===== src/rtl/mem_byte_ctrl_if.sv =====
// mem_byte_ctrl_if: CPU-side request/response signals and the byte-wide RAM
// port of mem_byte_ctrl. The master modport is the requester/RAM side, the
// slave modport is the controller.
interface mem_byte_ctrl_if #(
    parameter int LEN        = 32,
    parameter int ADDR_WIDTH = 17
);
    logic                  inst_req;
    logic [LEN-1:0]        inst_addr;
    logic                  data_req;
    logic                  data_we;
    logic [1:0]            data_size;
    logic                  data_sext;
    logic [LEN-1:0]        data_addr;
    logic [LEN-1:0]        data_wdata;
    logic [7:0]            ram_din;
    logic [ADDR_WIDTH-1:0] ram_addr;
    logic [7:0]            ram_dout;
    logic                  ram_wr;
    logic [LEN-1:0]        inst_out;
    logic                  inst_valid;
    logic [LEN-1:0]        data_out;
    logic                  data_valid;
    logic                  busy;

    modport master (
        output inst_req, inst_addr, data_req, data_we, data_size, data_sext,
               data_addr, data_wdata, ram_din,
        input  ram_addr, ram_dout, ram_wr, inst_out, inst_valid, data_out,
               data_valid, busy
    );

    modport slave (
        input  inst_req, inst_addr, data_req, data_we, data_size, data_sext,
               data_addr, data_wdata, ram_din,
        output ram_addr, ram_dout, ram_wr, inst_out, inst_valid, data_out,
               data_valid, busy
    );
endinterface


===== src/rtl/mem_byte_ctrl.sv =====
// mem_byte_ctrl: serves one fetch or load/store at a time as a byte-serial
// transaction on an 8-bit synchronous RAM (read data one cycle after address).
// Data requests win over fetches. Optional macro MEM_LAST_INST_EN adds a
// one-entry last-fetch buffer that lets a repeated fetch skip the RAM.
//
// state | meaning
// IDLE  | waiting for a request (sampled only when rdy_in=1)
// RD    | issuing read addresses and collecting bytes little-endian
// WR    | issuing write strobes, one byte per cycle
// DONE  | one-cycle valid pulse, then back to IDLE
module mem_byte_ctrl #(
    parameter int LEN        = 32,
    parameter int ADDR_WIDTH = 17
) (
    input logic             clk,
    input logic             rst,
    input logic             rdy_in,
    mem_byte_ctrl_if.slave  bus
);
    localparam logic [1:0] IDLE = 2'd0;
    localparam logic [1:0] RD   = 2'd1;
    localparam logic [1:0] WR   = 2'd2;
    localparam logic [1:0] DONE = 2'd3;

    logic [1:0]            state;
    logic [2:0]            cnt;
    logic [2:0]            nbytes;
    logic                  is_inst;
    logic                  sext;
    logic [ADDR_WIDTH-1:0] addr;
    logic [3:0][7:0]       wbytes;
    logic [3:0][7:0]       rbytes;
    logic [LEN-1:0]        inst_q;
    logic [LEN-1:0]        data_q;
    logic [2:0]            lane;
    logic                  active;
`ifdef MEM_LAST_INST_EN
    logic [LEN-1:0]        fetch_tag;
    logic [LEN-1:0]        lb_tag;
    logic [LEN-1:0]        lb_data;
    logic                  lb_valid;
`endif

    function automatic logic [LEN-1:0] extend(input logic [31:0] r,
                                              input logic [2:0] n,
                                              input logic s);
        case (n)
            3'd1:    extend = {{(LEN-8){s & r[7]}}, r[7:0]};
            3'd2:    extend = {{(LEN-16){s & r[15]}}, r[15:0]};
            default: extend = LEN'(r);
        endcase
    endfunction

    assign lane = cnt - 3'd1;

    // Sequencer: request acceptance, byte counting, capture and result update.
    always_ff @(posedge clk or posedge rst) begin
        if (rst) begin
            state   <= IDLE;
            cnt     <= '0;
            nbytes  <= '0;
            is_inst <= 1'b0;
            sext    <= 1'b0;
            addr    <= '0;
            wbytes  <= '0;
            rbytes  <= '0;
            inst_q  <= '0;
            data_q  <= '0;
`ifdef MEM_LAST_INST_EN
            fetch_tag <= '0;
            lb_tag    <= '0;
            lb_data   <= '0;
            lb_valid  <= 1'b0;
`endif
        end else begin
            case (state)
                IDLE: begin
                    cnt <= '0;
                    if (rdy_in && bus.data_req) begin
                        is_inst <= 1'b0;
                        sext    <= bus.data_sext;
                        addr    <= bus.data_addr[ADDR_WIDTH-1:0];
                        wbytes  <= bus.data_wdata[31:0];
                        case (bus.data_size)
                            2'd0:    nbytes <= 3'd1;
                            2'd1:    nbytes <= 3'd2;
                            default: nbytes <= 3'd4;
                        endcase
                        state <= bus.data_we ? WR : RD;
`ifdef MEM_LAST_INST_EN
                        if (bus.data_we) lb_valid <= 1'b0;
`endif
                    end else if (rdy_in && bus.inst_req) begin
                        is_inst <= 1'b1;
                        sext    <= 1'b0;
                        addr    <= bus.inst_addr[ADDR_WIDTH-1:0];
                        nbytes  <= 3'd4;
`ifdef MEM_LAST_INST_EN
                        fetch_tag <= bus.inst_addr;
                        if (lb_valid && lb_tag == bus.inst_addr) begin
                            inst_q <= lb_data;
                            state  <= DONE;
                        end else begin
                            state  <= RD;
                        end
`else
                        state <= RD;
`endif
                    end
                end
                RD: begin
                    if (!rdy_in) begin
                        // a stall invalidates the in-flight byte stream; start over
                        cnt <= '0;
                    end else if (cnt == nbytes + 3'd1) begin
                        state <= DONE;
                        if (is_inst) begin
                            inst_q <= extend(rbytes, nbytes, 1'b0);
`ifdef MEM_LAST_INST_EN
                            lb_tag   <= fetch_tag;
                            lb_data  <= extend(rbytes, nbytes, 1'b0);
                            lb_valid <= 1'b1;
`endif
                        end else begin
                            data_q <= extend(rbytes, nbytes, sext);
                        end
                    end else begin
                        if (cnt != 3'd0) rbytes[lane[1:0]] <= bus.ram_din;
                        cnt <= cnt + 3'd1;
                    end
                end
                WR: begin
                    if (rdy_in) begin
                        if (cnt == nbytes) state <= DONE;
                        else               cnt   <= cnt + 3'd1;
                    end
                end
                default: begin
                    state <= IDLE;
                    cnt   <= '0;
                end
            endcase
        end
    end

    // RAM port, valid pulses and busy decoded from the current state.
    always_comb begin
        active         = (state == RD || state == WR) && (cnt < nbytes);
        bus.busy       = (state != IDLE);
        bus.inst_valid = (state == DONE) && is_inst;
        bus.data_valid = (state == DONE) && !is_inst;
        bus.ram_addr   = active ? addr + ADDR_WIDTH'(cnt) : '0;
        bus.ram_wr     = active && (state == WR) && rdy_in;
        bus.ram_dout   = bus.ram_wr ? wbytes[cnt[1:0]] : 8'h00;
        bus.inst_out   = inst_q;
        bus.data_out   = data_q;
    end
endmodule


===== src/flat_wrapper.sv =====
// flat-port wrapper written by rule: the top's interface ports become plain ports
module mem_byte_ctrl_flat 
#(
    parameter int LEN        = 32,
    parameter int ADDR_WIDTH = 17
)
  (clk, rst, rdy_in, bus_inst_req, bus_inst_addr, bus_data_req, bus_data_we, bus_data_size, bus_data_sext, bus_data_addr, bus_data_wdata, bus_ram_din, bus_ram_addr, bus_ram_dout, bus_ram_wr, bus_inst_out, bus_inst_valid, bus_data_out, bus_data_valid, bus_busy);
  mem_byte_ctrl_if #(.LEN(LEN), .ADDR_WIDTH(ADDR_WIDTH)) bus_i ();
  input logic clk;
  input logic rst;
  input logic rdy_in;
  input wire logic [$bits(bus_i.inst_req)-1:0] bus_inst_req;
  input wire logic [$bits(bus_i.inst_addr)-1:0] bus_inst_addr;
  input wire logic [$bits(bus_i.data_req)-1:0] bus_data_req;
  input wire logic [$bits(bus_i.data_we)-1:0] bus_data_we;
  input wire logic [$bits(bus_i.data_size)-1:0] bus_data_size;
  input wire logic [$bits(bus_i.data_sext)-1:0] bus_data_sext;
  input wire logic [$bits(bus_i.data_addr)-1:0] bus_data_addr;
  input wire logic [$bits(bus_i.data_wdata)-1:0] bus_data_wdata;
  input wire logic [$bits(bus_i.ram_din)-1:0] bus_ram_din;
  output wire logic [$bits(bus_i.ram_addr)-1:0] bus_ram_addr;
  output wire logic [$bits(bus_i.ram_dout)-1:0] bus_ram_dout;
  output wire logic [$bits(bus_i.ram_wr)-1:0] bus_ram_wr;
  output wire logic [$bits(bus_i.inst_out)-1:0] bus_inst_out;
  output wire logic [$bits(bus_i.inst_valid)-1:0] bus_inst_valid;
  output wire logic [$bits(bus_i.data_out)-1:0] bus_data_out;
  output wire logic [$bits(bus_i.data_valid)-1:0] bus_data_valid;
  output wire logic [$bits(bus_i.busy)-1:0] bus_busy;
  assign bus_i.inst_req = bus_inst_req;
  assign bus_i.inst_addr = bus_inst_addr;
  assign bus_i.data_req = bus_data_req;
  assign bus_i.data_we = bus_data_we;
  assign bus_i.data_size = bus_data_size;
  assign bus_i.data_sext = bus_data_sext;
  assign bus_i.data_addr = bus_data_addr;
  assign bus_i.data_wdata = bus_data_wdata;
  assign bus_i.ram_din = bus_ram_din;
  assign bus_ram_addr = bus_i.ram_addr;
  assign bus_ram_dout = bus_i.ram_dout;
  assign bus_ram_wr = bus_i.ram_wr;
  assign bus_inst_out = bus_i.inst_out;
  assign bus_inst_valid = bus_i.inst_valid;
  assign bus_data_out = bus_i.data_out;
  assign bus_data_valid = bus_i.data_valid;
  assign bus_busy = bus_i.busy;
  mem_byte_ctrl #(.LEN(LEN), .ADDR_WIDTH(ADDR_WIDTH)) u_core (.clk(clk), .rst(rst), .rdy_in(rdy_in), .bus(bus_i));
endmodule

===== config.mk =====
export PLATFORM = asap7
export DESIGN_NAME = mem_byte_ctrl_flat
export DESIGN_NICKNAME = d
export VERILOG_FILES = /design/src/rtl/mem_byte_ctrl_if.sv /design/src/rtl/mem_byte_ctrl.sv /design/src/flat_wrapper.sv
export SDC_FILE = /design/constraint.sdc
export NUM_CORES = 1
export LEC_CHECK = 0
export BUFFER_PORTS_ARGS = -buffer_cell BUFx3_ASAP7_75t_R
export CELL_PAD_IN_SITES_DETAIL_PLACEMENT = 0
export CELL_PAD_IN_SITES_GLOBAL_PLACEMENT = 2
export CORE_ASPECT_RATIO = 1.2
export CORE_MARGIN = 1
export CORE_UTILIZATION = 39
export CORNER = BC
export DETAILED_ROUTE_END_ITERATION = 7
export PLACE_DENSITY_LB_ADDON = 0.1
export SETUP_SLACK_MARGIN = 10.0
export SLEW_MARGIN = 40
export SYNTH_ARGS = -nofsm -noshare
export SYNTH_HDL_FRONTEND = slang
export SYNTH_SLANG_ARGS = --single-unit

===== constraint.sdc =====
# times in ps, capacitances in fF
create_clock -name clk -period 510 [get_ports clk]
set_clock_uncertainty 10 [all_clocks]
set_input_delay 76.5 -clock clk [delete_from_list [all_inputs] [get_ports clk]]
set_output_delay 76.5 -clock clk [all_outputs]
set_load 2 [all_outputs]

===== asap7_excerpts/config.mk =====
# From asap7/config.mk (excerpt)
# A value set with ?= is a default, which the design's own settings replace.
export DONT_USE_CELLS          = *x1p*_ASAP7* *xp*_ASAP7*
export DONT_USE_CELLS          += SDF* ICG*
export MIN_ROUTING_LAYER       ?= M2
export MIN_CLK_ROUTING_LAYER   ?= M4
export MAX_ROUTING_LAYER       ?= M7

===== asap7_excerpts/tech.lef =====
# From asap7/lef/asap7_tech_1x_201209.lef (excerpt)
LAYER M2
  TYPE ROUTING ;
  DIRECTION HORIZONTAL ;
  WIDTH 0.018 ;
  PITCH 0.045 0.036 ;
END M2
LAYER M3
  TYPE ROUTING ;
  DIRECTION VERTICAL ;
  PITCH 0.036 ;
  WIDTH 0.018 ;
END M3
LAYER M4
  TYPE ROUTING ;
  DIRECTION HORIZONTAL ;
  PITCH 0.048 ;
  WIDTH 0.024 ;
END M4
LAYER M5
  TYPE ROUTING ;
  DIRECTION VERTICAL ;
  PITCH 0.048 ;
  WIDTH 0.024 ;
END M5
LAYER M6
  TYPE ROUTING ;
  DIRECTION HORIZONTAL ;
  PITCH 0.064 ;
  WIDTH 0.032 ;
END M6
LAYER M7
  TYPE ROUTING ;
  DIRECTION VERTICAL ;
  PITCH 0.064 ;
  WIDTH 0.032 ;
  TYPE ROUTING ;
  DIRECTION VERTICAL ;
END M7
# From asap7/lef/asap7sc7p5t_28_R_1x_220121a.lef (excerpt)
SITE asap7sc7p5t
  CLASS CORE ;
  SIZE 0.054 BY 0.270 ;
END asap7sc7p5t

===== asap7_excerpts/setRC.tcl =====
# From asap7/setRC.tcl (excerpt)
# Resistance in kohm and capacitance in fF, per um of wire. Final timing uses extracted values instead.
set_layer_rc -layer M2 -resistance 4.62311E-02 -capacitance 1.84542E-01
set_layer_rc -layer M3 -resistance 3.63251E-02 -capacitance 1.53955E-01
set_layer_rc -layer M4 -resistance 2.03083E-02 -capacitance 1.89434E-01
set_layer_rc -layer M5 -resistance 1.93005E-02 -capacitance 1.71593E-01
set_layer_rc -layer M6 -resistance 1.18619E-02 -capacitance 1.76146E-01
set_layer_rc -layer M7 -resistance 1.25311E-02 -capacitance 1.47030E-01
set_wire_rc -signal -resistance 3.23151E-02 -capacitance 1.73323E-01
set_wire_rc -clock -resistance 5.13971E-02 -capacitance 1.44549E-01

===== asap7_excerpts/cells.lib =====
/* Excerpt of the cell library that the flow read, with its values unchanged. Cells: for some kinds
   of gate, the type with the most instances after synthesis of the first run. It also covers part
   of the worst setup path after layout of the first run. Delay tables are given for some arcs of
   that path, cut to the rows and columns near its slews and loads. Where several tables fit an
   arc's edges, the slowest sets its delay; tables that set no delay on this path are left out.
   Further tables are examples, with their first few index points only. Units and nominal
   conditions, the same in each file, are given once. Other cells, attributes and tables are
   omitted. */
/* asap7/lib/NLDM/asap7sc7p5t_INVBUF_RVT_FF_nldm_220122.lib.gz */
library (asap7sc7p5t_INVBUF_RVT_FF_nldm_211120) {
  delay_model : table_lookup;
  capacitive_load_unit (1,ff);
  leakage_power_unit : "1pW";
  time_unit : "1ps";
  voltage_unit : "1V";
  input_threshold_pct_fall : 50;
  input_threshold_pct_rise : 50;
  nom_temperature : 0;
  nom_voltage : 0.77;
  output_threshold_pct_fall : 50;
  output_threshold_pct_rise : 50;
  slew_lower_threshold_pct_fall : 10;
  slew_lower_threshold_pct_rise : 10;
  slew_upper_threshold_pct_fall : 90;
  slew_upper_threshold_pct_rise : 90;
  operating_conditions (PVT_0P77V_0C) {
    process : 1;
    temperature : 0;
    voltage : 0.77;
  }
  lu_table_template (delay_template_7x7_x1) {
    variable_1 : input_net_transition;
    variable_2 : total_output_net_capacitance;
  }
  cell (BUFx3_ASAP7_75t_R) {
    area : 0.08748;
    pin (Y) {
      direction : output;
      function : "A";
      timing () {
        related_pin : "A";
        timing_sense : positive_unate;
        timing_type : combinational;
        cell_rise (delay_template_7x7_x1) {
          index_1 ("5, 10");
          index_2 ("1.44, 2.88");
          values ( \
            "11.5991, 13.2707", \
            "13.1278, 14.7776" \
          );
        }
      }
    }
    pin (A) {
      direction : input;
      capacitance : 0.693513;
    }
  }
  cell (INVx1_ASAP7_75t_R) {
    area : 0.04374;
    leakage_power () {
      value : 32.6162;
    }
    pin (Y) {
      direction : output;
      function : "!A";
    }
    pin (A) {
      direction : input;
      capacitance : 0.683716;
    }
  }
}
/* asap7/lib/NLDM/asap7sc7p5t_OA_RVT_FF_nldm_211120.lib.gz */
library (asap7sc7p5t_OA_RVT_FF_nldm_211120) {
  lu_table_template (delay_template_7x7_x1) {
    variable_1 : input_net_transition;
    variable_2 : total_output_net_capacitance;
  }
  power_lut_template (power_template_7x7_x1) {
    variable_1 : input_transition_time;
    variable_2 : total_output_net_capacitance;
  }
  cell (OA21x2_ASAP7_75t_R) {
    area : 0.10206;
    leakage_power () {
      value : 118.393;
    }
    pin (Y) {
      direction : output;
      function : "(A1 * B) + (A2 * B)";
      internal_power () {
        related_pin : "B";
        when : "(!A1 * A2)";
        rise_power (power_template_7x7_x1) {
          index_1 ("5, 10, 20");
          index_2 ("1.44, 2.88, 5.76");
          values ( \
            "0.2211, 0.231332, 0.242734", \
            "0.215092, 0.224645, 0.236653", \
            "0.210249, 0.217085, 0.221296" \
          );
        }
      }
    }
    pin (A1) {
      direction : input;
      capacitance : 0.618357;
    }
    pin (A2) {
      direction : input;
      capacitance : 0.64849;
    }
    pin (B) {
      direction : input;
      capacitance : 0.636321;
    }
  }
  cell (OA22x2_ASAP7_75t_R) {
    area : 0.1458;
    pin (Y) {
      direction : output;
      function : "(A1 * B1) + (A1 * B2) + (A2 * B1) + (A2 * B2)";
      timing () {
        related_pin : "B1";
        timing_sense : positive_unate;
        timing_type : combinational;
        when : "(A1 * A2 * !B2)";
        cell_fall (delay_template_7x7_x1) {
          index_1 ("5, 10");
          index_2 ("1.44, 2.88, 5.76");
          values ( \
            "18.8804, 21.3939, 25.5482", \
            "20.0223, 22.5386, 26.6969" \
          );
        }
      }
    }
    pin (A1) {
      direction : input;
      capacitance : 0.610814;
    }
    pin (A2) {
      direction : input;
      capacitance : 0.649591;
    }
    pin (B1) {
      direction : input;
      capacitance : 0.563203;
    }
    pin (B2) {
      direction : input;
      capacitance : 0.618206;
    }
  }
}
/* asap7/lib/NLDM/asap7sc7p5t_SIMPLE_RVT_FF_nldm_211120.lib.gz */
library (asap7sc7p5t_SIMPLE_RVT_FF_nldm_250407) {
  lu_table_template (delay_template_7x7) {
    variable_1 : input_net_transition;
    variable_2 : total_output_net_capacitance;
  }
  cell (AND2x4_ASAP7_75t_R) {
    area : 0.1458;
    pin (Y) {
      direction : output;
      function : "(A * B)";
      timing () {
        related_pin : "B";
        timing_sense : positive_unate;
        timing_type : combinational;
        cell_rise (delay_template_7x7) {
          index_1 ("5, 10");
          index_2 ("2.88, 5.76");
          values ( \
            "14.0492, 16.5452", \
            "15.5063, 17.9984" \
          );
        }
      }
    }
    pin (A) {
      direction : input;
      capacitance : 1.12829;
    }
    pin (B) {
      direction : input;
      capacitance : 1.0873;
    }
  }
  cell (NAND2x1_ASAP7_75t_R) {
    area : 0.08748;
    cell_leakage_power : 73.0228;
    leakage_power () {
      value : 73.0228;
    }
    pin (Y) {
      direction : output;
      function : "(!A) + (!B)";
    }
    pin (A) {
      direction : input;
      capacitance : 1.07898;
    }
    pin (B) {
      direction : input;
      capacitance : 1.08055;
    }
  }
  cell (OR3x1_ASAP7_75t_R) {
    area : 0.08748;
    pin (Y) {
      direction : output;
      function : "(A) + (B) + (C)";
      timing () {
        related_pin : "A";
        timing_sense : positive_unate;
        timing_type : combinational;
        cell_fall (delay_template_7x7) {
          index_1 ("5, 10, 20, 40");
          index_2 ("5.76, 11.52, 23.04");
          values ( \
            "32.2026, 45.8747, 72.5993", \
            "33.4353, 47.1098, 73.841", \
            "36.2849, 49.9621, 76.7037", \
            "41.0852, 54.8386, 81.5859" \
          );
        }
      }
    }
    pin (A) {
      direction : input;
      capacitance : 0.653695;
    }
    pin (B) {
      direction : input;
      capacitance : 0.613187;
    }
    pin (C) {
      direction : input;
      capacitance : 0.646268;
    }
  }
  cell (XOR2x2_ASAP7_75t_R) {
    area : 0.16038;
    pin (Y) {
      direction : output;
      function : "(A * !B) + (!A * B)";
      timing () {
        related_pin : "B";
        timing_sense : non_unate;
        timing_type : combinational;
        cell_rise (delay_template_7x7) {
          index_1 ("20, 40");
          index_2 ("1.44, 2.88, 5.76");
          values ( \
            "28.3523, 30.9757, 35.4471", \
            "32.7811, 35.3928, 39.8584" \
          );
        }
      }
    }
    pin (A) {
      direction : input;
      capacitance : 0.995826;
    }
    pin (B) {
      direction : input;
      capacitance : 1.08174;
    }
  }
}
/* asap7/lib/NLDM/asap7sc7p5t_SEQ_RVT_FF_nldm_220123.lib */
library (asap7sc7p5t_SEQ_RVT_FF_nldm_220123) {
  lu_table_template (delay_template_7x7) {
    variable_1 : input_net_transition;
    variable_2 : total_output_net_capacitance;
  }
  power_lut_template (passive_power_template_7x1) {
    variable_1 : input_transition_time;
  }
  cell (DFFASRHQNx1_ASAP7_75t_R) {
    area : 0.37908;
    leakage_power () {
      value : 190.671;
    }
    pin (QN) {
      direction : output;
      function : "IQN";
      timing () {
        related_pin : "CLK";
        timing_sense : non_unate;
        timing_type : rising_edge;
        cell_fall (delay_template_7x7) {
          index_1 ("5, 10, 20");
          index_2 ("11.52, 23.04, 46.08");
          values ( \
            "71.9257, 99.6584, 153.253", \
            "73.4601, 101.169, 154.744", \
            "76.2625, 103.966, 157.508" \
          );
        }
      }
    }
    pin (CLK) {
      direction : input;
      capacitance : 0.503152;
      internal_power () {
        when : "(!D * !RESETN * !SETN * !QN)";
        rise_power (passive_power_template_7x1) {
          index_1 ("5, 10");
          values ( \
            "0.3345, 0.32966" \
          );
        }
      }
    }
    pin (D) {
      direction : input;
      capacitance : 0.623429;
    }
    pin (RESETN) {
      direction : input;
      capacitance : 0.802909;
    }
    pin (SETN) {
      direction : input;
      capacitance : 1.16446;
    }
    ff (IQN,IQNN) {
      clear : "!SETN";
      clocked_on : "CLK";
      next_state : "!D";
      preset : "!RESETN";
    }
  }
}

# After elaboration in Yosys (flattened, before gate mapping)
# Cells that the tools add are included.
[classes] add_sub_neg=4 n_mux=31 eq_ne=15 order_cmp=4 bitwise=4 reduce_logical=22
[op_table] operator="one-hot mux 32 bit (2 select lines)" count=2
[op_table] operator="2-to-1 mux 17 bit" count=3
[op_table] operator="bitwise mux 32 bit" count=1
[op_table] operator="2-to-1 mux 8 bit" count=3
[op_table] operator="2-to-1 mux 3 bit" count=6
[op_table] operator="adder 17 x 3 -> 17 bit" count=1
[op_table] operator="binary-select mux 8 bit (select 2 bit)" count=1
[op_table] operator="demux 8 bit (select 2 bit)" count=1
[op_table] operator="2-to-1 mux 2 bit" count=7
[op_table] operator="one-hot mux 3 bit (2 select lines)" count=2
[op_table] operator="AND reduction 4 bit" count=3
[op_table] operator="logical AND 1 bit" count=8
[op_table] operator="adder 3 x 1 -> 3 bit (second input constant)" count=2
[op_table] operator="== test 3 bit" count=2
[op_table] operator="less-than comparator 2 x 3 -> 1 bit (second input constant)" count=2
[op_table] operator="!= test 2 bit (second input constant)" count=3
[op_table] operator="one-hot mux 2 bit (3 select lines)" count=1
[op_table] operator="AND reduction 5 bit" count=1
[op_table] operator="== test 2 x 1 -> 1 bit (second input constant)" count=2
[op_table] operator="== test 2 bit (second input constant)" count=2
[op_table] operator="logical NOT 2 bit" count=2
[op_table] operator="2-to-1 mux 1 bit" count=4
[op_table] operator="!= test 2 x 1 -> 1 bit (second input constant)" count=2
[op_table] operator="AND reduction 2 bit" count=2
[op_table] operator="other kinds (14)" count=17
[totals] register_bits=155 input_bits=113

# Logic depth before layout (Yosys ltp)
# Gate-level depths: netlist of the first run.
[depth] ltp_word=6 mapped_depth=9 ltp_nobuf=6

# Least setup slack after synthesis of the first run
# Ideal clock, no wire load.
[synth_path] kind="register to output" startpoint="register u_core.cnt[1]" endpoint="output bus_ram_addr[14]" arrival_time_ps=223.8 setup_slack_ps=199.7 required_time_ps=423.5 path_stages_with_launch=9 path_cell_list="DFFASRHQNx1 BUFx6f OA22x2 OA22x2 OR3x1 BUFx6f OR4x1 XOR2x2 AND2x4"
[synth_between] elab_chain_cells=3 word_cells_on_any_way=4 cone_classes="1 x add/sub; 1 x order compare; 1 x mux; 1 x reduce/logical"
[synth_rtl] element="start: declaration" line="mem_byte_ctrl.sv:26" source="logic [2:0] cnt;"
[synth_rtl] element="start signal: assignment" line="mem_byte_ctrl.sv:129" source="cnt <= cnt + 3'd1;"
[synth_rtl] element="start signal: assignment" line="mem_byte_ctrl.sv:135" source="else cnt <= cnt + 3'd1;"
[synth_rtl] element="branches (longest 2 deep; another with adder 17 x 3 -> 17 bit)"
[synth_rtl] element="2-to-1 mux 17 bit (*)" line="mem_byte_ctrl.sv:152" source="bus.ram_addr = active ? addr + ADDR_WIDTH'(cnt) : '0;"
[synth_rtl] element="end: declaration" line="flat_wrapper.sv:21" source="output wire logic [$bits(bus_i.ram_addr)-1:0] bus_ram_addr;"
# Every way passes the cells marked *.

# Worst setup path in the final report of the first run
[layout_path] startpoint="register u_core.cnt[0]" endpoint="output bus_ram_addr[14]"
# The elaborated chain is that of the path after synthesis.

# Cells and area after synthesis of the first run, for the excerpt's cell types
[synth_cell_usage] lib_cell="DFFASRHQNx1" count=155 total_area_um2=58.757
[synth_cell_usage] lib_cell="OA21x2" count=119 total_area_um2=12.145
[synth_cell_usage] lib_cell="INVx1" count=116 total_area_um2=5.074
[synth_cell_usage] lib_cell="NAND2x1" count=114 total_area_um2=9.973
[synth_cell_usage] lib_cell="OR3x1" count=26 total_area_um2=2.274
[synth_cell_usage] lib_cell="BUFx3" count=10 total_area_um2=0.875
[synth_cell_usage] lib_cell="XOR2x2" count=6 total_area_um2=0.962
[synth_cell_usage] lib_cell="OA22x2" count=2 total_area_um2=0.292
[synth_cell_usage] lib_cell="AND2x4" count=1 total_area_um2=0.146
[synth_cell_usage] lib_cell="types not in the excerpt (27)" count=262 total_area_um2=28.052
[synth_cell_usage] lib_cell="all cells" count=811 total_area_um2=118.550

# Cell delays on the worst setup path of the routed design of the first run
# Extracted parasitics: loads include the wires, and delays are computed at the effective capacitance, not at the whole load.
[layout_path_start] kind="register to output" launch_clock_arrival_ps=62.6
[layout_path_arcs] lib_cell="DFFASRHQNx1" pins="CLK to QN" edge_in_out="rise to fall" wire_delay_in_ps=0.0 in_slew_ps=12.3 fanout=19 load_cap_fF=16.69 arc_delay_ps=85.1 out_arrival_ps=147.7
[layout_path_arcs] lib_cell="OA22x2" pins="A1 to Y" edge_in_out="fall to fall" wire_delay_in_ps=1.7 in_slew_ps=97.5 fanout=1 load_cap_fF=0.70 arc_delay_ps=30.1 out_arrival_ps=179.5
[layout_path_arcs] lib_cell="OA22x2" pins="B1 to Y" edge_in_out="fall to fall" wire_delay_in_ps=0.1 in_slew_ps=8.6 fanout=3 load_cap_fF=3.18 arc_delay_ps=22.5 out_arrival_ps=202.0
[layout_path_arcs] lib_cell="OR3x1" pins="A to Y" edge_in_out="fall to fall" wire_delay_in_ps=0.4 in_slew_ps=14.2 fanout=11 load_cap_fF=10.12 arc_delay_ps=43.9 out_arrival_ps=246.3
[layout_path_arcs] lib_cell="OR4x1" pins="C to Y" edge_in_out="fall to fall" wire_delay_in_ps=2.1 in_slew_ps=57.8 fanout=3 load_cap_fF=3.07 arc_delay_ps=41.0 out_arrival_ps=289.4
[layout_path_arcs] lib_cell="XOR2x2" pins="B to Y" edge_in_out="fall to rise" wire_delay_in_ps=0.2 in_slew_ps=22.9 fanout=1 load_cap_fF=1.14 arc_delay_ps=28.4 out_arrival_ps=318.1
[layout_path_arcs] lib_cell="AND2x4" pins="B to Y" edge_in_out="rise to rise" wire_delay_in_ps=0.1 in_slew_ps=8.4 fanout=1 load_cap_fF=0.82 arc_delay_ps=13.2 out_arrival_ps=331.4
[layout_path_arcs] lib_cell="BUFx3" pins="A to Y" edge_in_out="rise to rise" wire_delay_in_ps=0.1 in_slew_ps=6.1 fanout=1 load_cap_fF=2.15 arc_delay_ps=12.7 out_arrival_ps=344.1
[layout_path_end] arrival_time_ps=344.3 required_time_ps=423.5 setup_slack_ps=79.2

==> run_results.csv, run 1 <==
group,metric,value,unit
setup_path,ff2ff_setup_slack,141,ps
floorplan,die_x,17.9,microns
pwr,pwr_density_cell,15600,nW/um^2
worst_hold_path,min_path_type,"in2async",
sta,worstMarginPinSlew,250,ps
finish,nets,1218,
placement,port_buffers,175,
sta,fin_crit,431,ps
grt,overflow,0,
clock_tree,cts_resized,0,
finish,fillers,1704,
setup_path,required,424,ps
grt,grt_pass1_vias,7571,
detailed_routing,drt_pre_antenna_iters,4,
setup_path,cp.arrival,344,ps
synthesis,synthesis.area,119,sq um
setup_path,timing.rr.end,"u_core.bus.inst_out[10]",
synthesis,synth-seq-area-share,49.6,%
placement,routabilityCongestion,0.538,
synthesis,yosysTopAreaCell,"DFFASRHQNx1",
sta,rsz0062_at_grt,"false",
clock_tree,htree_levels,4,
detailed_routing,wire_per_inst,2.01,microns
detailed_routing,post-route-drc-count,0,
clock_tree,cts.sinks,155,
grt,grt.total_usage,8.19,%
detailed_routing,drtIter0Drc,219,
synthesis,synth_top_area_share,49.6,%
synthesis,synth_flop_cell,"DFFASRHQNx1",
pwr,ir_worst_vdd,0.00464,V
floorplan,core-area,300,sq um
grt,grt_max_degree,90,
setup_path,rr_startpoint,"u_core.cnt[0]",
synthesis,synth_cell_type_count,36,
status,status,"finished, final reports clean",
setup_path,crit_path_end_kind,"primary output",
detailed_routing,avgViaCountPerCell,6.49,
synthesis,ys_warn_count,1,
floorplan,rows,70,
synthesis,syn_inst,811,
floorplan,die_y,21.1,microns
detailed_routing,final_antenna_net_count,0,
clock_tree,clk_latency,63,ps
synthesis,synthTopCellsByArea,"DFFASRHQNx1, OA21x2, NAND2x1",
synthesis,synth.avg_cell_area,0.146,sq um
detailed_routing,vias,8146,
setup_path,r2r_cells,6,
setup_path,startpoint,"u_core.cnt[0]",
synthesis,synthArstFlopShare,100,%
setup_path,cp-endpoint,"bus_ram_addr[14]",
placement,hpwl,1770,microns
clock_tree,clockRootBuffer,"BUFx4",
floorplan,io-pin-count,206,
detailed_routing,routed_wirelength,2520,microns
finish,stdcell_area,145,sq um
synthesis,synth_seq_cells,155,
sta,fmax,2320,MHz
grt,grt_pass1_wl,3970,microns
sta,finalSetupViolCount,0,
sta,max_slew_margin,22.0,%
clock_tree,cts_made_buffers,17,
clock_tree,path_clk_slew,12,ps
setup_path,critPathLaunchType,"flip-flop",
clock_tree,cts_tree,"done",
sta,fin_crit_sh,84.5,%
finish,drive_above_1_share,38.1,%
finish,antenna_cells,0,
sta,worst_slack,79.2,ps
placement,dpl_cell_area,140,sq um
setup_path,crit_path_max_fanout,19,
clock_tree,postCtsHoldBufs,0,
finish,syn_to_final_growth,21.9,%
clock_tree,clock_path_buffers,2,
floorplan,start_util,39.5,%
floorplan,dieArea,378,sq um
sta,tns,0,ps
flow_run,max_cap_viol_count,0,
pwr,power_leakage,79.2,nW
sta,slew_viol_final,0,
setup_path,timing_worst_setup_path_type,"reg2out",
sta,finalHoldViolations,0,
clock_tree,cts_setup_buffers,0,
placement,dp_slack,146,ps
==> where the power goes <==
group          switching [mW]  internal (mW)
Sequential              0.165          0.719
Combinational           0.425          0.527
Clock                   0.185          0.237
Total                   0.775           1.48
==> synthesized netlist by cell type, drive strengths merged (8+ instances only) <==
library cell  number
OA211             53
AND3              21
OR3               26
OAI21             23
NAND2            114
AND2              16
INV              116
OR2                8
AOI21             41
BUF               59
DFFASRHQN        155
AO21              19
OA21             119
==> worst min path at each step <==
stage,to,cells past startpoint
6_report,u_core.bus.inst_out[24],2
5_1_grt,u_core.wbytes[2],2
2_1_floorplan,u_core.bus.data_out[16],1
3_3_place_gp,u_core.bus.data_out[22],1
3_5_place_dp,u_core.bus.data_out[21],1
4_1_cts,u_core.sext,2
==> layout by cell type (no fill, tap or decap), types with 2 or more instances in the layout <==
cell type	netlist	routed
OA22x2	2	2
OA211x2	53	53
BUFx3	10	177
AO32x1	2	2
INVx1	116	115
BUFx8	0	3
XNOR2x2	5	5
AOI21x1	41	41
AND3x1	20	20
NOR2x1	6	6
DFFASRHQNx1	155	155
OA21x2	119	119
OAI21x1	23	23
XOR2x2	6	6
AND4x1	2	2
INVx3	0	6
OR3x1	26	26
BUFx10	0	16
OR2x2	8	8
AO21x1	19	19
OR4x1	7	7
INVx5	0	3
OR5x1	2	2
TIEHIx1	1	155
BUFx6f	10	2
NAND2x1	114	113
AND2x2	15	15
==> per-stage QoR <==
| stage | power (mW) | std cells | utilization (%) | hold slack (ps) |
|---|---|---|---|---|
| 3_5_place_dp | 1.86 | 1225 | 46.5 | 29.5 |
| 6_report | 2.26 | 1256 | 48.2 | 11.2 |
| 4_1_cts | 2.28 | 1256 | 48.2 | 12.2 |
| 2_1_floorplan | 1.62 | 965 | - | 28.0 |
| 5_1_grt | 2.34 | 1256 | 48.2 | 10.8 |
| 3_3_place_gp | 1.85 | 1225 | 46.5 | 29.1 |
==> registers in the layout (all words and copies together) (netlist names), 2 cells and up <==
register and flops:
u_core.bus.data_out 32, u_core.bus.inst_out 32, u_core.rbytes 32, u_core.wbytes 32, u_core.addr 17, u_core.cnt 3, u_core.nbytes 3, u_core.state 2
==> per-layer routing <==
metal / up-vias / track usage [%] / wire length, microns
M7: - / 0 / 0
M1: 3095 / - / -
M6: 0 / 0 / 0
M2: 4574 / 17.5 / 951
M3: 374 / 16.7 / 1270
M4: 103 / 3.47 / 215
M5: 0 / 2.40 / 83
==> critical path, cell delays in order (launching register included) <==
cell and delay (ps):
DFFASRHQNx1 85, OA22x2 30, OA22x2 22, OR3x1 44, OR4x1 41, XOR2x2 28, AND2x4 13, BUFx3 13
==> logic make-up after synthesis <==
family                     Yosys count  share of synthesized area, %
buffers and inverters              175                          9.08
and+or+nand+nor                    203                          15.3
other                                1                        0.0369
xor gates and xnor gates            12                          1.64
DFF                                155                          49.6
adders and majority gates            2                         0.283
AOI/OAI and AO/OA                  263                          24.1
==> cell type report <==
class / count / area, sq um / share of cell area, %
Sequential cell: 155 / 58.8 / 40.7
Tap cell: 140 / 4.08 / 2.83
Multi-Input combinational cell: 480 / 49.0 / 33.9
Clock buffer: 22 / 4.20 / 2.91
Timing Repair Buffer: 179 / 15.8 / 10.9
Clock inverter: 9 / 0.758 / 0.525
Tie cell: 155 / 6.78 / 4.69
Inverter: 116 / 5.10 / 3.53
Power figures use the tool's default switching activity.
==> inputs of run 2 (changes only) <==
--- a/config.mk
+++ b/config.mk
@@ -10,7 +10,7 @@
 export CELL_PAD_IN_SITES_GLOBAL_PLACEMENT = 2
 export CORE_ASPECT_RATIO = 1.2
 export CORE_MARGIN = 1
-export CORE_UTILIZATION = 39
+export CORE_UTILIZATION = 37
 export CORNER = BC
 export DETAILED_ROUTE_END_ITERATION = 7
 export PLACE_DENSITY_LB_ADDON = 0.1
==> constraint.sdc (replaced) <==
# times in ps, capacitances in fF
create_clock -name clk -period 400 [get_ports clk]
set_clock_uncertainty 10 [all_clocks]
set_input_delay 60 -clock clk [delete_from_list [all_inputs] [get_ports clk]]
set_output_delay 60 -clock clk [all_outputs]
set_load 2 [all_outputs]
==> run_results.csv, run 2 (synthesis gave the netlist of run 1 again) <==
group,metric,value,unit
floorplan,rows,72,
setup_path,crit_path_max_fanout,25,
sta,fin_crit,376,ps
clock_tree,clockRootBuffer,"BUFx4",
flow_run,max_cap_viol_count,0,
placement,hpwl,1900,microns
floorplan,die_x,18.3,microns
placement,routabilityCongestion,0.547,
sta,finalSetupViolCount,0,
setup_path,cp.arrival,306,ps
floorplan,dieArea,396,sq um
grt,grt_pass1_vias,7610,
finish,final_common_cell,"BUFx3",
grt,grt_pass1_wl,4040,microns
sta,fin_crit_sh,93.9,%
sta,worstMarginPinSlew,168,ps
pwr,pwr_density_cell,19800,nW/um^2
detailed_routing,drt_pre_antenna_iters,3,
floorplan,core-area,317,sq um
finish,syn_to_final_growth,24.7,%
clock_tree,clk_latency,64,ps
setup_path,required,330,ps
finish,final_cell_mix,"BUFx3, DFFASRHQNx1, TIEHIx1",
floorplan,die_y,21.6,microns
clock_tree,cts.sinks,155,
finish,antenna_cells,0,
finish,fin_util,46.6,%
finish,drive_above_1_share,39.9,%
pwr,power.total,2.92,mW
sta,fmax,2660,MHz
finish,nets,1250,
pwr,power_leakage,81.5,nW
clock_tree,clock_path_buffers,2,
setup_path,crit_path_end_kind,"primary output",
placement,port_buffers,175,
floorplan,io-pin-count,206,
finish,fillers,1744,
status,status,"finished, final reports clean",
detailed_routing,routed_wirelength,2600,microns
detailed_routing,drtIter0Drc,135,
grt,overflow,0,
sta,rsz0062_at_grt,"false",
sta,max_slew_margin,47.5,%
clock_tree,path_clk_slew,12,ps
detailed_routing,vias,8204,
worst_hold_path,min_path_type,"in2reg",
detailed_routing,post-route-drc-count,0,
setup_path,critPathLaunchType,"flip-flop",
setup_path,timing_worst_setup_path_type,"reg2out",
pwr,ir_worst_vdd,0.00694,V
floorplan,start_util,37.4,%
sta,slew_viol_final,0,
detailed_routing,final_antenna_net_count,0,
sta,finalHoldViolations,0,
clock_tree,cts_tree,"done",
detailed_routing,wire_per_inst,2.01,microns
sta,tns,0,ps
clock_tree,cts_made_buffers,17,
grt,grt.total_usage,8.11,%
detailed_routing,avgViaCountPerCell,6.34,
setup_path,ff2ff_setup_slack,83,ps
grt,grt_max_degree,51,
clock_tree,htree_levels,4,
[run 2: cell count changes in the layout (fill, tap and decap cells not counted), sizes merged]
cell     delta
CKINVDC     +2
BUF        +32
INV         -1
[run 2: worst paths after layout]
kind	depth (start not counted)	endpoint	from
hold reg to reg	1	u_core.bus.data_out[29]	u_core.bus.data_out[29]
hold / removal	3	u_core.nbytes[2]	bus_data_size[1]
min in group asynchronous	2	u_core.wbytes[6]	rst
setup reg to reg	8	u_core.bus.inst_out[26]	u_core.cnt[1]
max in group asynchronous	3	u_core.rbytes[31]	rst
setup / recovery	7	bus_ram_addr[11]	u_core.cnt[1]
[run 2: per-layer routing]
layer	vias up	wire length [microns]	GRT usage (%)
M3	363	1300	16.5
M2	4579	1010	17.5
M4	98	190	3.05
M6	2	0	0
M5	2	98	2.78
M1	3160	-	-
M7	-	0	0
[run 2: critical path, cell delays in order, from the launching register on]
cell	delay, ps
DFFASRHQNx1	49
BUFx3	33
OA211x2	30
AO21x1	17
MAJx2	21
OA21x2	28
OA211x2	40
BUFx3	15
[run 2: where the power goes]
group / internal (mW) / total [mW] / switching, mW
registers: 0.915 / 1.12 / 0.203
clock network: 0.317 / 0.563 / 0.246
logic: 0.685 / 1.24 / 0.555
total: 1.92 / 2.92 / 1.00
[run 2: metrics by stage]
| stage | cells | setup slack, ps | hold slack (ps) | area, sq um |
|---|---|---|---|---|
| final | 1293 | 24.3 | 3.36 | 148 |
| after global routing | 1293 | 12.2 | 0.516 | 148 |
| after CTS | 1289 | 17.2 | 0.127 | 148 |
| after detailed placement | 1237 | 78.3 | 29.5 | 140 |
| after global placement | 1237 | 78.3 | 29.2 | 140 |
| after floorplan | 965 | 39.4 | 28.0 | 125 |
[run 2: repair_timing]
item                                    CTS  global route
setup buffers                             2             0
endpoints found under the setup margin    1             1
hold endpoints to repair                 18            11
hold buffers                             18             4
resized for setup                         0             1
[run 2: cell type report]
cell class              count  area [sq um]  share of cell area [%]
repair buffers            211          18.3                    12.4
tie cells                 155          6.78                    4.59
clock inverters            10          1.34                   0.907
clock buffers              22          4.32                    2.92
inverters                 116          5.10                    3.45
multi-input cells         480          49.0                    33.2
flip-flops and latches    155          58.8                    39.8
well taps                 144          4.20                    2.84
==> inputs of run 3 (changes only) <==
==> constraint.sdc (replaced) <==
# times in ps, capacitances in fF
create_clock -name clk -period 400 [get_ports clk]
set_clock_uncertainty 10 [all_clocks]
set_input_delay 0 -clock clk [delete_from_list [all_inputs] [get_ports clk]]
set_output_delay 0 -clock clk [all_outputs]
set_load 2 [all_outputs]
==> run_results.csv, run 3 (synthesis gave the netlist of run 1 again) <==
group,metric,value,unit
sta,fmax,2840,MHz
grt,grt.total_usage,8.62,%
setup_path,required,390,ps
worst_hold_path,min_path_type,"in2reg",
detailed_routing,routed_wirelength,2880,microns
finish,stdcell_area,173,sq um
detailed_routing,drtIter0Drc,184,
sta,hold-worst-slack,0.937,ps
floorplan,dieArea,396,sq um
sta,slew_viol_final,0,
floorplan,core-area,317,sq um
sta,tns,0,ps
sta,max_slew_margin,47.4,%
placement,hpwl,1870,microns
clock_tree,cts_made_buffers,17,
floorplan,start_util,37.4,%
grt,grt_pass1_wl,4410,microns
finish,drive_above_1_share,53.9,%
finish,nets,1603,
sta,worstMarginPinSlew,168,ps
detailed_routing,final_antenna_net_count,0,
clock_tree,path_clk_slew,13,ps
finish,syn_to_final_growth,46.1,%
placement,dp_slack,95.9,ps
clock_tree,clk_latency,64,ps
detailed_routing,wl_m2,1080,microns
sta,rsz0062_at_grt,"false",
grt,overflow,0,
detailed_routing,drt_pre_antenna_iters,3,
detailed_routing,post-route-drc-count,0,
setup_path,crit_path_max_fanout,34,
floorplan,die_x,18.3,microns
flow_run,max_cap_viol_count,0,
clock_tree,htree_levels,4,
clock_tree,clock_path_buffers,2,
sta,worst_slack,47.6,ps
sta,fin_crit_sh,88.1,%
clock_tree,cts_resized,0,
pwr,power_leakage,98.4,nW
detailed_routing,m4WireLength,173,microns
detailed_routing,avgViaCountPerCell,5.95,
sta,finalHoldViolations,0,
setup_path,critPathLaunchType,"flip-flop",
status,status,"finished, final reports clean",
setup_path,crit_path_end_kind,"primary output",
finish,final_common_cell,"BUFx2",
finish,final_cell_mix,"BUFx2, BUFx3, DFFASRHQNx1, TIEHIx1, OA21x2",
grt,grt_pass1_vias,8999,
setup_path,timing_worst_setup_path_type,"reg2out",
placement,routabilityCongestion,0.538,
placement,dpl_cell_area,140,sq um
detailed_routing,wire_per_inst,1.75,microns
detailed_routing,top_layer,"M5",
clock_tree,cts_tree,"done",
grt,grt_max_degree,54,
clock_tree,cts.sinks,155,
finish,antenna_cells,0,
sta,finalSetupViolCount,0,
floorplan,rows,72,
pwr,ir_worst_vdd,0.00581,V
placement,port_buffers,175,
pwr,pwr_density_cell,18000,nW/um^2
floorplan,io-pin-count,206,
floorplan,die_y,21.6,microns
sta,fin_crit,352,ps
detailed_routing,m3RoutedLength,1530,microns
setup_path,cp.arrival,342,ps
detailed_routing,vias,9777,
clock_tree,clockRootBuffer,"BUFx4",
-- run 3: changes by cell type in the layout (fill, tap and decap cells not counted) --
| cell | previous run | this run |
|---|---|---|
| BUFx3 | 186 | 181 |
| BUFx16f | 0 | 1 |
| OR3x2 | 1 | 0 |
| BUFx10 | 16 | 17 |
| BUFx2 | 23 | 379 |
| INVx5 | 3 | 2 |
| INVx3 | 4 | 3 |
| OR3x1 | 25 | 26 |
| INVx4 | 2 | 4 |
| CKINVDCx5p33 | 2 | 0 |
-- run 3: per-stage QoR --
step | utilization, % | power (mW) | std cells
finish | 54.6 | 3.12 | 1644
global route | 54.6 | 3.23 | 1644
CTS | 51.7 | 3.09 | 1520
detailed placement | 44.2 | 2.37 | 1234
global placement | 44.2 | 2.37 | 1234
floorplan | - | 2.07 | 965
-- run 3: repair_timing --
item,CTS,global route
hold endpoints to repair,143,57
setup buffers,0,0
hold buffers,256,122
-- run 3: routing by layer --
metal | GRT usage, % | up-vias
M7 | 0 | -
M6 | 0 | 0
M5 | 2.31 | 0
M4 | 2.65 | 101
M3 | 19.0 | 415
M2 | 17.9 | 5396
M1 | - | 3865
-- run 3: worst paths after layout --
kind                       slack, ps                      end  cells after the start                    start
max                               48         bus_ram_addr[11]                      7            u_core.cnt[1]
min in group asynchronous          7  u_core.bus.inst_out[24]                      8                      rst
max reg2reg                       84  u_core.bus.inst_out[26]                      6            u_core.cnt[1]
max in group asynchronous        284   u_core.bus.data_out[7]                     10                      rst
min reg2reg                       29  u_core.bus.data_out[28]                      1  u_core.bus.data_out[28]
min                              0.9          u_core.addr[14]                      8        bus_inst_addr[14]
-- run 3: critical path, cell delays in order (launching register included) --
cell and delay [ps]:
DFFASRHQNx1 74, BUFx3 44, OA211x2 32, AO21x1 17, MAJx2 21, OA21x2 28, OA211x2 39, BUFx3 15
-- run 3: final cells by class --
| type | count | area, sq um |
|---|---|---|
| inverters | 116 | 5.10 |
| clock buffers | 22 | 4.32 |
| clock inverters | 8 | 0.700 |
| tie cells | 155 | 6.78 |
| fillers | 1761 | 144 |
| repair buffers | 564 | 44.4 |
| flip-flops and latches | 155 | 58.8 |
| multi-input cells | 480 | 49.0 |
| well taps | 144 | 4.20 |
-- run 3: report_power, final --
part / internal [mW] / total, mW / switching, mW / leakage [nW]
registers: 0.915 / 1.12 / 0.206 / 18.6
logic: 0.840 / 1.45 / 0.607 / 75.2
clock network: 0.312 / 0.547 / 0.235 / 4.61
total: 2.07 / 3.12 / 1.05 / 98.4
